File: src/rtl/johnson_seq_ctrl.sv
// Run controller owning a WIDTH-bit Johnson counter: load, N-step runs in either direction, hold, done pulse.
// Optional build macro JOHNSON_FIX_EN: a run step taken from an illegal pattern clears q instead of shifting.
module johnson_seq_ctrl #(
    parameter int unsigned WIDTH = 4,
    parameter int unsigned CNT_W = 8
) (
    input  logic             clk,
    input  logic             reset,
    input  logic             start,
    input  logic [CNT_W-1:0] steps,
    input  logic             dir,
    input  logic             hold,
    input  logic             load,
    input  logic [WIDTH-1:0] load_val,
    output logic [WIDTH-1:0] q,
    output logic             busy,
    output logic             done,
    output logic             illegal
);

    typedef enum logic [1:0] {
        StIdle,
        StRun,
        StDone
    } state_e;

    state_e           state_q, state_d;
    logic [WIDTH-1:0] cnt_q, cnt_d;
    logic [CNT_W-1:0] rem_q, rem_d;
    logic             dir_q, dir_d;

    logic [WIDTH-1:0] fwd, rev, shifted;
    logic [WIDTH-2:0] edges;

    // A Johnson pattern has at most one boundary between adjacent differing bits.
    assign edges   = cnt_q[WIDTH-2:0] ^ cnt_q[WIDTH-1:1];
    assign illegal = (edges & (edges - (WIDTH-1)'(1))) != '0;

    assign fwd     = {cnt_q[WIDTH-2:0], ~cnt_q[WIDTH-1]};
    assign rev     = {~cnt_q[0], cnt_q[WIDTH-1:1]};
    assign shifted = dir_q ? rev : fwd;

    assign q    = cnt_q;
    assign busy = (state_q == StRun);
    assign done = (state_q == StDone);

    always_comb begin
        state_d = state_q;
        cnt_d   = cnt_q;
        rem_d   = rem_q;
        dir_d   = dir_q;
        unique case (state_q)
            StIdle: begin
                if (load) begin
                    cnt_d = load_val;
                end else if (start) begin
                    if (steps != '0) begin
                        rem_d   = steps;
                        dir_d   = dir;
                        state_d = StRun;
                    end else begin
                        state_d = StDone;
                    end
                end
            end
            StRun: begin
                if (!hold) begin
`ifdef JOHNSON_FIX_EN
                    cnt_d = illegal ? '0 : shifted;
`else
                    cnt_d = shifted;
`endif
                    rem_d = rem_q - CNT_W'(1);
                    if (rem_q == CNT_W'(1)) begin
                        state_d = StDone;
                    end
                end
            end
            StDone: begin
                state_d = StIdle;
            end
            default: begin
                state_d = StIdle;
            end
        endcase
    end

    always_ff @(posedge clk) begin
        if (reset) begin
            state_q <= StIdle;
            cnt_q   <= '0;
            rem_q   <= '0;
            dir_q   <= 1'b0;
        end else begin
            state_q <= state_d;
            cnt_q   <= cnt_d;
            rem_q   <= rem_d;
            dir_q   <= dir_d;
        end
    end

endmodule

File: config.mk
export PLATFORM = asap7
export DESIGN_NAME = johnson_seq_ctrl
export DESIGN_NICKNAME = d
export VERILOG_FILES = /design/src/rtl/johnson_seq_ctrl.sv
export SDC_FILE = /design/constraint.sdc
export NUM_CORES = 1
export LEC_CHECK = 0
export BUFFER_PORTS_ARGS = -buffer_cell BUFx2_ASAP7_75t_R
export CAP_MARGIN = 20
export CORE_ASPECT_RATIO = 1.4
export CORE_UTILIZATION = 51
export CORNER = BC
export CTS_BUF_LIST = BUFx4_ASAP7_75t_R BUFx8_ASAP7_75t_R
export CTS_CLUSTER_SIZE = 12
export DETAILED_ROUTE_END_ITERATION = 8
export PLACE_DENSITY = 0.76
export SETUP_SLACK_MARGIN = 15.0
export SYNTH_ARGS = -nofsm -noshare
export SYNTH_HDL_FRONTEND = slang
export SYNTH_SLANG_ARGS = --single-unit
export TNS_END_PERCENT = 30
File: constraint.sdc
# times in ps, capacitances in fF
create_clock -name clk -period 430 [get_ports clk]
set_input_delay 21.5 -clock clk [delete_from_list [all_inputs] [get_ports clk]]
set_output_delay 21.5 -clock clk [all_outputs]
set_load 0.5 [all_outputs]
==> flow_summary.yaml, run 1 <==
power:
  seq_power_share: 0.427
  switchingPower_mw: 0.0485
  combPwrFrac: 0.320
  leakage_nw: 10.9
  p_sw_frac: 0.308
  powerDensity_mw_per_mm2: 8240
  clock_power_share: 0.254
  intPower_mw: 0.109
  ir_worst_vdd_mv: 2.91
placement:
  place.gp.congestion: 0.493
  pre_cts_ws_ps: 200
  place_hpwl_um: 265
  port_buffers: 24
critical_path:
  crit_path_max_fanout: 13
  cpLargestDelayFamily: "buffers and inverters"
  critical-path-max-stage-delay_ps: 67
  r2r-end: "state_q[1]"
  worstPathArrival_ps: 237
  start_kind: "flop"
  cp_slowest_cell: "DFFHQNx1"
  path_cells: "INVx1, NAND2x1, INVx1, BUFx2"
  cp_num_buf_inv: 3
  reg2reg_from: "state_q[0]"
  cp_common_cell: "INVx1"
  crit_start: "state_q[0]"
  r2r_cells: 4
  path_depth: 4
  reg2reg_slack_ps: 199
  setup.worst_path.class: "reg -> out"
  crit_required_ps: 409
  crit_end: "busy"
  cp-end-kind: "output pin"
global_routing:
  gr-total-overflow: 0
  grt_pass1_vias: 1362
  grt_usage: 0.0743
  grt_max_degree: 17
  grt_pass1_wl_um: 563
clock_tree:
  cts.repair.resized: 0
  htree_levels: 1
  cts_made_buffers: 3
  cts_buffer_depth: 2
  post_cts.repair.setup_buffers: 0
  cts.clk_slew.worst_paths_ps: 14
  clock-sinks: 15
  clock_latency_ps: 37
  cts_root_buffer: "BUFx4"
  cts_tree: "built"
cells_and_area:
  diodes: 0
  multi_input_area_um2: 10.5
  syn2layout_area_growth_pct: 15.8
  nFillCells: 192
  regArea_um2: 4.37
  nets: 179
  drive_gt1_frac: 0.338
  final_core_util: 0.621
floorplanning:
  die_width_um: 6.81
  die_y_um: 8.73
  dieArea_um2: 59.4
  io_pins: 25
  num_rows: 24
  initial_core_util: 0.536
  core-area_um2: 30.8
routing:
  drt-pass1-iter-count: 4
  drt-initial-drc-count: 63
  postRouteAntennaNets: 0
  vias: 1369
  wl_m2_um: 120
  vias_per_cell: 6.58
  wire_per_inst_um: 1.63
  drc_errors: 0
  m4_length_um: 29
  drt-total-wl_um: 340
  wl_m3_um: 175
yosys:
  synth_commonest_cells: "AO21x1, DFFHQNx1, INVx1"
  synth_area_leaders: "DFFHQNx1, AO21x1, NAND2x1"
  yosysSeqAreaShare: 0.265
  synth_seq_cells: 15
  synth_fp_nets: 159
  synth_top_area_frac: 0.265
  synth_top_flop_cell: "DFFHQNx1"
  ys.warnings.count: 1
  avgSynthCellArea_um2: 0.117
  synth_area_leader_cell: "DFFHQNx1"
  ys_types: 28
  synth_area_um2: 16.5
  synth_cells: 141
  async_flop_share: 0
worst_hold_path:
  min_path_type: "in -> reg"
timing:
  max_slew_margin: 0.722
  fin_tns_setup_ps: 0
  final-max-slew-violation-count: 0
  min_period_ps: 259
  fin_ws_ps: 171
  worstMarginPinSlew_ps: 89.0
  fmax_mhz: 3860
  finalHoldViolations: 0
  rsz0062_at_grt: "no"
  fin_crit_sh: 0.602
  setup_viol: 0
  finalClockSkew_ps: 1.29
run:
  maxCapViolations: 0
outcome:
  status: "finished clean"
[flip-flops by register name, indices dropped and copies added (netlist names)]
signal and cells:
rem_q 8, q 4, state_q 2, dir_q 1
[timing repair]
| item | CTS | global route |
|---|---|---|
| endpoints found under the setup margin | 0 | 0 |
| hold buffers | 1 | 0 |
| endpoints found under the hold margin | 1 | 0 |
[power groups by stage]
stage | clock network [mW] | registers, mW | logic, mW
finish | 0.0399 | 0.0672 | 0.0503
global route | 0.0420 | 0.0677 | 0.0522
CTS | 0.0402 | 0.0672 | 0.0502
detailed placement | 0 | 0.0688 | 0.0498
global placement | 0 | 0.0687 | 0.0493
floorplan | 0 | 0.0655 | 0.0443
[layout make-up]
| class | instances | area share |
|---|---|---|
| clock buffer | 4 | 0.0214 |
| inverter | 15 | 0.0343 |
| timing repair buffer | 25 | 0.0953 |
| sequential | 15 | 0.229 |
| tap | 48 | 0.0732 |
| multi-input combinational | 101 | 0.547 |
[kinds of logic (layout without fill, tap and decap cells)]
| kind of cell | after synthesis | after routing | share of synthesized area |
|---|---|---|---|
| AOI/OAI and AO/OA | 44 | 44 | 0.295 |
| buffers and inverters | 25 | 44 | 0.102 |
| DFF | 15 | 15 | 0.265 |
| and+or+nand+nor | 57 | 57 | 0.338 |
[metrics by stage]
stage / instance area [um2] / power (mW) / hold WS [ps] / cells
2_1_floorplan: 16.5 / 0.110 / 16.8 / 141
5_1_grt: 19.1 / 0.162 / 2.83 / 208
3_5_place_dp: 18.6 / 0.119 / 35.6 / 203
3_3_place_gp: 18.6 / 0.118 / 35.4 / 203
6_report: 19.1 / 0.157 / 3.82 / 208
4_1_cts: 19.1 / 0.158 / 3.57 / 208
[routing by layer]
metal	vias to the layer above	track usage	part of all wire
M7	-	0	0
M1	553	-	-
M2	722	0.157	0.35
M5	0	0.0335	0.044
M4	19	0.0208	0.085
M6	0	0	0
M3	75	0.149	0.51
[cell usage in the layout, fill, tap and decap left out, drive strengths merged, types with 5 or more instances in the layout]
cell,count
BUF,29
INV,15
AO21,15
DFFHQN,15
NAND2,11
NOR2,8
AND3,7
OA211,7
AO32,7
AND4,6
AND2,6
OR3,6
OA21,5
[worst min path at each step]
stage	slack [ps]	depth (start not counted)	endpoint	start
2_1_floorplan	17	1	state_q[1]	reset
3_3_place_gp	35	2	state_q[1]	reset
3_5_place_dp	36	2	state_q[1]	reset
4_1_cts	4	2	dir_q	dir
5_1_grt	3	2	dir_q	dir
6_report	4	2	dir_q	dir
[worst register-to-register path, stage delays in order (launching register included)]
cell	delay [ps]
DFFHQNx1	67
INVx1	45
OR3x1	61
OR3x2	35
AOI211x1	11
No activity file was read; power rests on OpenSTA's default activity.
==> inputs of run 2 (changes only) <==
==> constraint.sdc (replaced) <==
# times in ps, capacitances in fF
create_clock -name clk -period 241 [get_ports clk]
set_input_delay 12.05 -clock clk [delete_from_list [all_inputs] [get_ports clk]]
set_output_delay 12.05 -clock clk [all_outputs]
set_load 0.5 [all_outputs]
==> run 2 against run 1 <==
Compared with the run above: critical path depth is the same; clock-buffer cell count is the same; sequential share of layout area shrank 0.46 points; global-route usage grew 0.17 points; sequential power grew 76%; utilization grew 1.3 points; worst hold slack lost 2.4 ps; via count grew 3.7%.
==> flow_summary.yaml, run 2 (synthesis gave the netlist of run 1 again) <==
critical_path:
  setup.worst_path.class: "reg -> out"
  path_cells: "INVx1, NAND2x1, INVx1, BUFx2"
  cp_num_buf_inv: 3
  start_kind: "flop"
  crit_path_max_fanout: 13
  crit_required_ps: 229
  cpLargestDelayFamily: "buffers and inverters"
  critical-path-max-stage-delay_ps: 42
  cp_common_cell: "INVx1"
  cp-end-kind: "output pin"
  cp_slowest_cell: "NAND2x1"
  crit_start: "state_q[0]"
  reg2reg_from: "state_q[0]"
  worstPathArrival_ps: 188
timing:
  setup_viol: 0
  fin_crit_sh: 0.830
  fin_ws_ps: 40.9
  fmax_mhz: 5000
  final-max-slew-violation-count: 0
  fin_tns_setup_ps: 0
  worstMarginPinSlew_ps: 77.6
  finalClockSkew_ps: 1.57
  finalHoldViolations: 0
  max_slew_margin: 0.758
  min_period_ps: 200
  rsz0062_at_grt: "no"
power:
  clock_power_share: 0.252
  combPwrFrac: 0.329
  ir_worst_vdd_mv: 6.34
  switchingPower_mw: 0.0868
  leakage_nw: 11.3
  intPower_mw: 0.195
  seq_power_share: 0.419
  powerDensity_mw_per_mm2: 14500
  p_sw_frac: 0.308
global_routing:
  grt_pass1_vias: 1349
  gr-total-overflow: 0
  m3_usage: 0.154
  top_usage_layer: "M2"
  use_m2: 0.159
  grt_usage: 0.0760
  grt_max_degree: 16
  grt_pass1_wl_um: 568
  use_m4: 0.0253
floorplanning:
  io_pins: 25
  num_rows: 24
  die_width_um: 6.81
  initial_core_util: 0.536
  core-area_um2: 30.8
  dieArea_um2: 59.4
  die_y_um: 8.73
routing:
  drc_errors: 0
  drt-pass1-iter-count: 4
  vias_per_cell: 6.67
  wire_per_inst_um: 1.64
  vias: 1420
  postRouteAntennaNets: 0
  drt-initial-drc-count: 39
  m4_length_um: 33
  wl_m2_um: 120
  drt-total-wl_um: 350
  wl_m3_um: 179
worst_hold_path:
  min_path_type: "in -> reg"
  min_from: "steps[0]"
clock_tree:
  clock-sinks: 15
  cts_made_buffers: 3
  post_cts.repair.setup_buffers: 0
  cts_buffer_depth: 2
  clock_latency_ps: 37
  cts_hold_buf: 4
  cts.clk_slew.worst_paths_ps: 14
  cts_root_buffer: "BUFx4"
  cts.repair.resized: 0
  cts_tree: "built"
  htree_levels: 1
cells_and_area:
  final_core_util: 0.634
  regMostFlops: "rem_q"
  largest_reg_flops: 8
  final_cell_mix: "BUFx2, INVx1, AO21x1, DFFHQNx1, NAND2x1"
  layout_commonest_cell: "BUFx2"
  diodes: 0
  nets: 184
  drive_gt1_frac: 0.358
  syn2layout_area_growth_pct: 18.2
placement:
  place.gp.congestion: 0.484
  place_hpwl_um: 272
  pre_cts_ws_ps: 56.1
  port_buffers: 24
outcome:
  status: "finished clean"
run:
  maxCapViolations: 0
==> run 2: power by group through the flow <==
stage,Sequential (mW),Clock (mW),Combinational (mW)
floorplan,0.117,0,0.0790
global placement,0.121,0,0.0901
detailed placement,0.121,0,0.0912
CTS,0.118,0.0722,0.0926
global route,0.119,0.0752,0.0965
finish,0.118,0.0712,0.0927
==> run 2: path summary, 6_finish.rpt <==
kind              depth (start not counted)  slack (ps)          to
setup reg to reg                          5          46  state_q[1]
setup / recovery                          4          41        busy
hold reg to reg                           2          51    rem_q[5]
hold / removal                            3           1    rem_q[0]
==> run 2: final cells by class <==
| type | count | area [um2] |
|---|---|---|
| Clock buffer | 4 | 0.408 |
| Fill cell | 183 | 11.3 |
| Inverter | 15 | 0.656 |
| Multi-Input combinational cell | 101 | 10.5 |
| Sequential cell | 15 | 4.37 |
| Tap cell | 48 | 1.40 |
| Timing Repair Buffer | 30 | 2.22 |
==> run 2: per-stage QoR <==
step / instance area [um2] / hold slack [ps] / power [mW] / cells
2_1_floorplan: 16.5 / 7.31 / 0.196 / 141
3_3_place_gp: 18.8 / 26.1 / 0.211 / 205
3_5_place_dp: 18.8 / 26.0 / 0.212 / 205
4_1_cts: 19.5 / 0.654 / 0.283 / 213
5_1_grt: 19.5 / 0.479 / 0.290 / 213
6_report: 19.5 / 1.39 / 0.282 / 213
==> run 2: tightest hold or removal path: stages <==
cell	delay (ps)
BUFx2	12
AND4x1	11
OA31x2	16
==> run 2: per-layer routing <==
layer,up-vias,share of wire
M1,563,-
M4,21,0.094
M5,0,0.049
M3,75,0.51
M6,0,0
M2,761,0.34
M7,-,0
==> inputs of run 3 (changes only) <==
--- a/config.mk
+++ b/config.mk
@@ -5,6 +5,7 @@
 export SDC_FILE = /design/constraint.sdc
 export NUM_CORES = 1
 export LEC_CHECK = 0
+export ABC_AREA = 1
 export BUFFER_PORTS_ARGS = -buffer_cell BUFx2_ASAP7_75t_R
 export CAP_MARGIN = 20
 export CORE_ASPECT_RATIO = 1.4
@@ -13,7 +14,7 @@
 export CTS_BUF_LIST = BUFx4_ASAP7_75t_R BUFx8_ASAP7_75t_R
 export CTS_CLUSTER_SIZE = 12
 export DETAILED_ROUTE_END_ITERATION = 8
-export PLACE_DENSITY = 0.76
+export PLACE_DENSITY = 0.78
 export SETUP_SLACK_MARGIN = 15.0
 export SYNTH_ARGS = -nofsm -noshare
 export SYNTH_HDL_FRONTEND = slang
==> constraint.sdc (replaced) <==
# times in ps, capacitances in fF
create_clock -name clk -period 168 [get_ports clk]
set_input_delay 8.4 -clock clk [delete_from_list [all_inputs] [get_ports clk]]
set_output_delay 8.4 -clock clk [all_outputs]
set_load 0.5 [all_outputs]
==> run 3 against run 2 <==
Compared with the run above: die area rose by 8.5%; non-clock buffer count rose by 32; clock skew rose by 0.73 ps; clock-buffer cell count fell by 1; area after synthesis rose by 12%; first-iteration DRC count fell by 36%; critical path depth rose by 3; cell count rose by 29%; critical path type is now reg -> reg; largest power group is now combinational cells.
==> flow_summary.yaml, run 3 <==
worst_hold_path:
  min_path_type: "in -> reg"
  holdPathStages: 4
  hold_end: "rem_q[1]"
  min_from: "steps[1]"
critical_path:
  critical-path-max-stage-delay_ps: 45
  reg2reg_from: "state_q[1]"
  cp_slowest_cell: "DFFHQNx1"
  cp_common_cell: "BUFx3"
  r2r-end: "rem_q[4]"
  start_kind: "flop"
  reg2reg_slack_ps: 4
  crit_path_max_fanout: 5
  worstPathArrival_ps: 192
  crit_required_ps: 196
  path_cells: "BUFx3, NAND2x2, NOR2x1, NOR3x1, BUFx3, AO21x1, AOI21x1"
  cp-end-kind: "flop"
  setup.worst_path.class: "reg -> reg"
  r2r_cells: 7
floorplanning:
  dieArea_um2: 64.5
  die_y_um: 9.11
  num_rows: 26
  io_pins: 25
  core-area_um2: 35.3
  initial_core_util: 0.522
  die_width_um: 7.08
global_routing:
  grt_max_degree: 21
  grt_pass1_wl_um: 664
  grt_usage: 0.0813
  gr-total-overflow: 0
  grt_pass1_vias: 1579
timing:
  fin_ws_ps: 3.71
  final-max-slew-violation-count: 0
  worst_hold_slack_ps: 0.415
  fin_crit_sh: 0.978
  fin_tns_setup_ps: 0
  finalClockSkew_ps: 2.30
  setup_viol: 0
  fmax_mhz: 6090
  rsz0062_at_grt: "yes"
  finalHoldViolations: 0
  max_slew_margin: 0.779
  min_period_ps: 164
  worstMarginPinSlew_ps: 70.9
yosys:
  synth_top_flop_cell: "DFFHQNx1"
  synth_area_leaders: "DFFHQNx1, AOI21x1, NOR2x1"
  synth_area_leader_cell: "DFFHQNx1"
  synth_cells: 161
  synth_top_area_frac: 0.238
  avgSynthCellArea_um2: 0.114
  async_flop_share: 0
  synth_seq_cells: 15
  synth_fp_nets: 179
  synth_area_um2: 18.4
  synth_most_common_cell: "NOR2x1"
  ys.warnings.count: 1
  yosysSeqAreaShare: 0.238
  synth_commonest_cells: "NOR2x1, AO21x1, NAND2x1"
  ys_types: 22
clock_tree:
  htree_levels: 1
  cts_buffer_depth: 2
  cts_tree: "built"
  clock-sinks: 15
  cts.clk_slew.worst_paths_ps: 16
  cts_made_buffers: 3
  cts_root_buffer: "BUFx4"
  clock_latency_ps: 38
routing:
  wire_per_inst_um: 1.47
  maxUsedRoutingLayer: "M5"
  vias_per_cell: 5.48
  drt-initial-drc-count: 25
  wl_m3_um: 239
  wl_m2_um: 126
  vias: 1502
  drc_errors: 0
  postRouteAntennaNets: 0
  drt-pass1-iter-count: 3
  m4_length_um: 24
  drt-total-wl_um: 402
placement:
  place.gp.congestion: 0.489
  place_hpwl_um: 302
  dpl_cell_area_um2: 22.8
  placedCellCount: 248
  port_buffers: 24
  pre_cts_ws_ps: 2.42
cells_and_area:
  drive_gt1_frac: 0.378
  layout_commonest_cell: "BUFx2"
  diodes: 0
  final_core_util: 0.714
  multi_input_area_um2: 12.8
  regMostFlops: "rem_q"
  fin_cells: 274
  syn2layout_area_growth_pct: 36.7
  nets: 241
  regArea_um2: 4.40
  fin_area_um2: 25.2
  nFillCells: 202
  final_cell_mix: "BUFx2, AO21x1, NOR2x1"
  largest_reg_flops: 8
outcome:
  status: "finished clean"
power:
  ir_worst_vdd_mv: 9.30
  power_mw: 0.561
  leakage_nw: 15.4
  powerDensity_mw_per_mm2: 22300
run:
  maxCapViolations: 0
[run 3: final cells by class]
| class | count | share of cell area |
|---|---|---|
| clock inverter | 1 | 0.00232 |
| timing repair buffer | 62 | 0.203 |
| sequential | 15 | 0.175 |
| multi-input combinational | 121 | 0.508 |
| inverter | 20 | 0.0388 |
| clock buffer | 3 | 0.0122 |
| tap | 52 | 0.0603 |
[run 3: power breakdown]
part           leakage [nW]  switching, mW  internal, mW  total [mW]
combinational          12.6          0.158         0.129       0.287
sequential             2.50         0.0181         0.161       0.179
clock                 0.261         0.0495        0.0448      0.0943
[run 3: how the worst max path moves through the flow]
stage               start       end  slack, ps  cells after the start
5_1_grt        state_q[0]  rem_q[4]       -0.2                      7
6_report       state_q[1]  rem_q[4]          4                      7
3_5_place_dp   state_q[0]  rem_q[7]          2                      7
4_1_cts        state_q[1]  rem_q[4]          5                      7
3_3_place_gp   state_q[1]  rem_q[3]          4                      7
2_1_floorplan  state_q[1]  rem_q[6]          9                      8
[run 3: logic make-up after synthesis]
group	count (synthesis)	synth area share
flops	15	0.238
simple gates	64	0.356
buf+inv	25	0.0776
compound gates	55	0.312
xor+xnor	2	0.0174
[run 3: metal layers]
layer,track usage,up-vias
M7,0,-
M6,0,0
M5,0.0181,0
M4,0.0246,12
M3,0.208,58
M2,0.133,786
M1,-,646
[run 3: critical path: cells and delay by family (launching register included)]
kind	cells	cell delay (ps)
compound gates	2	25
buf+inv	2	41
flops	1	45
simple gates	3	41
[run 3: what timing repair did]
item	4_1_cts	5_1_grt
setup buffers	5	3
hold endpoints to repair	8	1
hold buffers	13	1
pin swaps	2	14
setup endpoints to repair	13	15
gates resized for setup	2	6
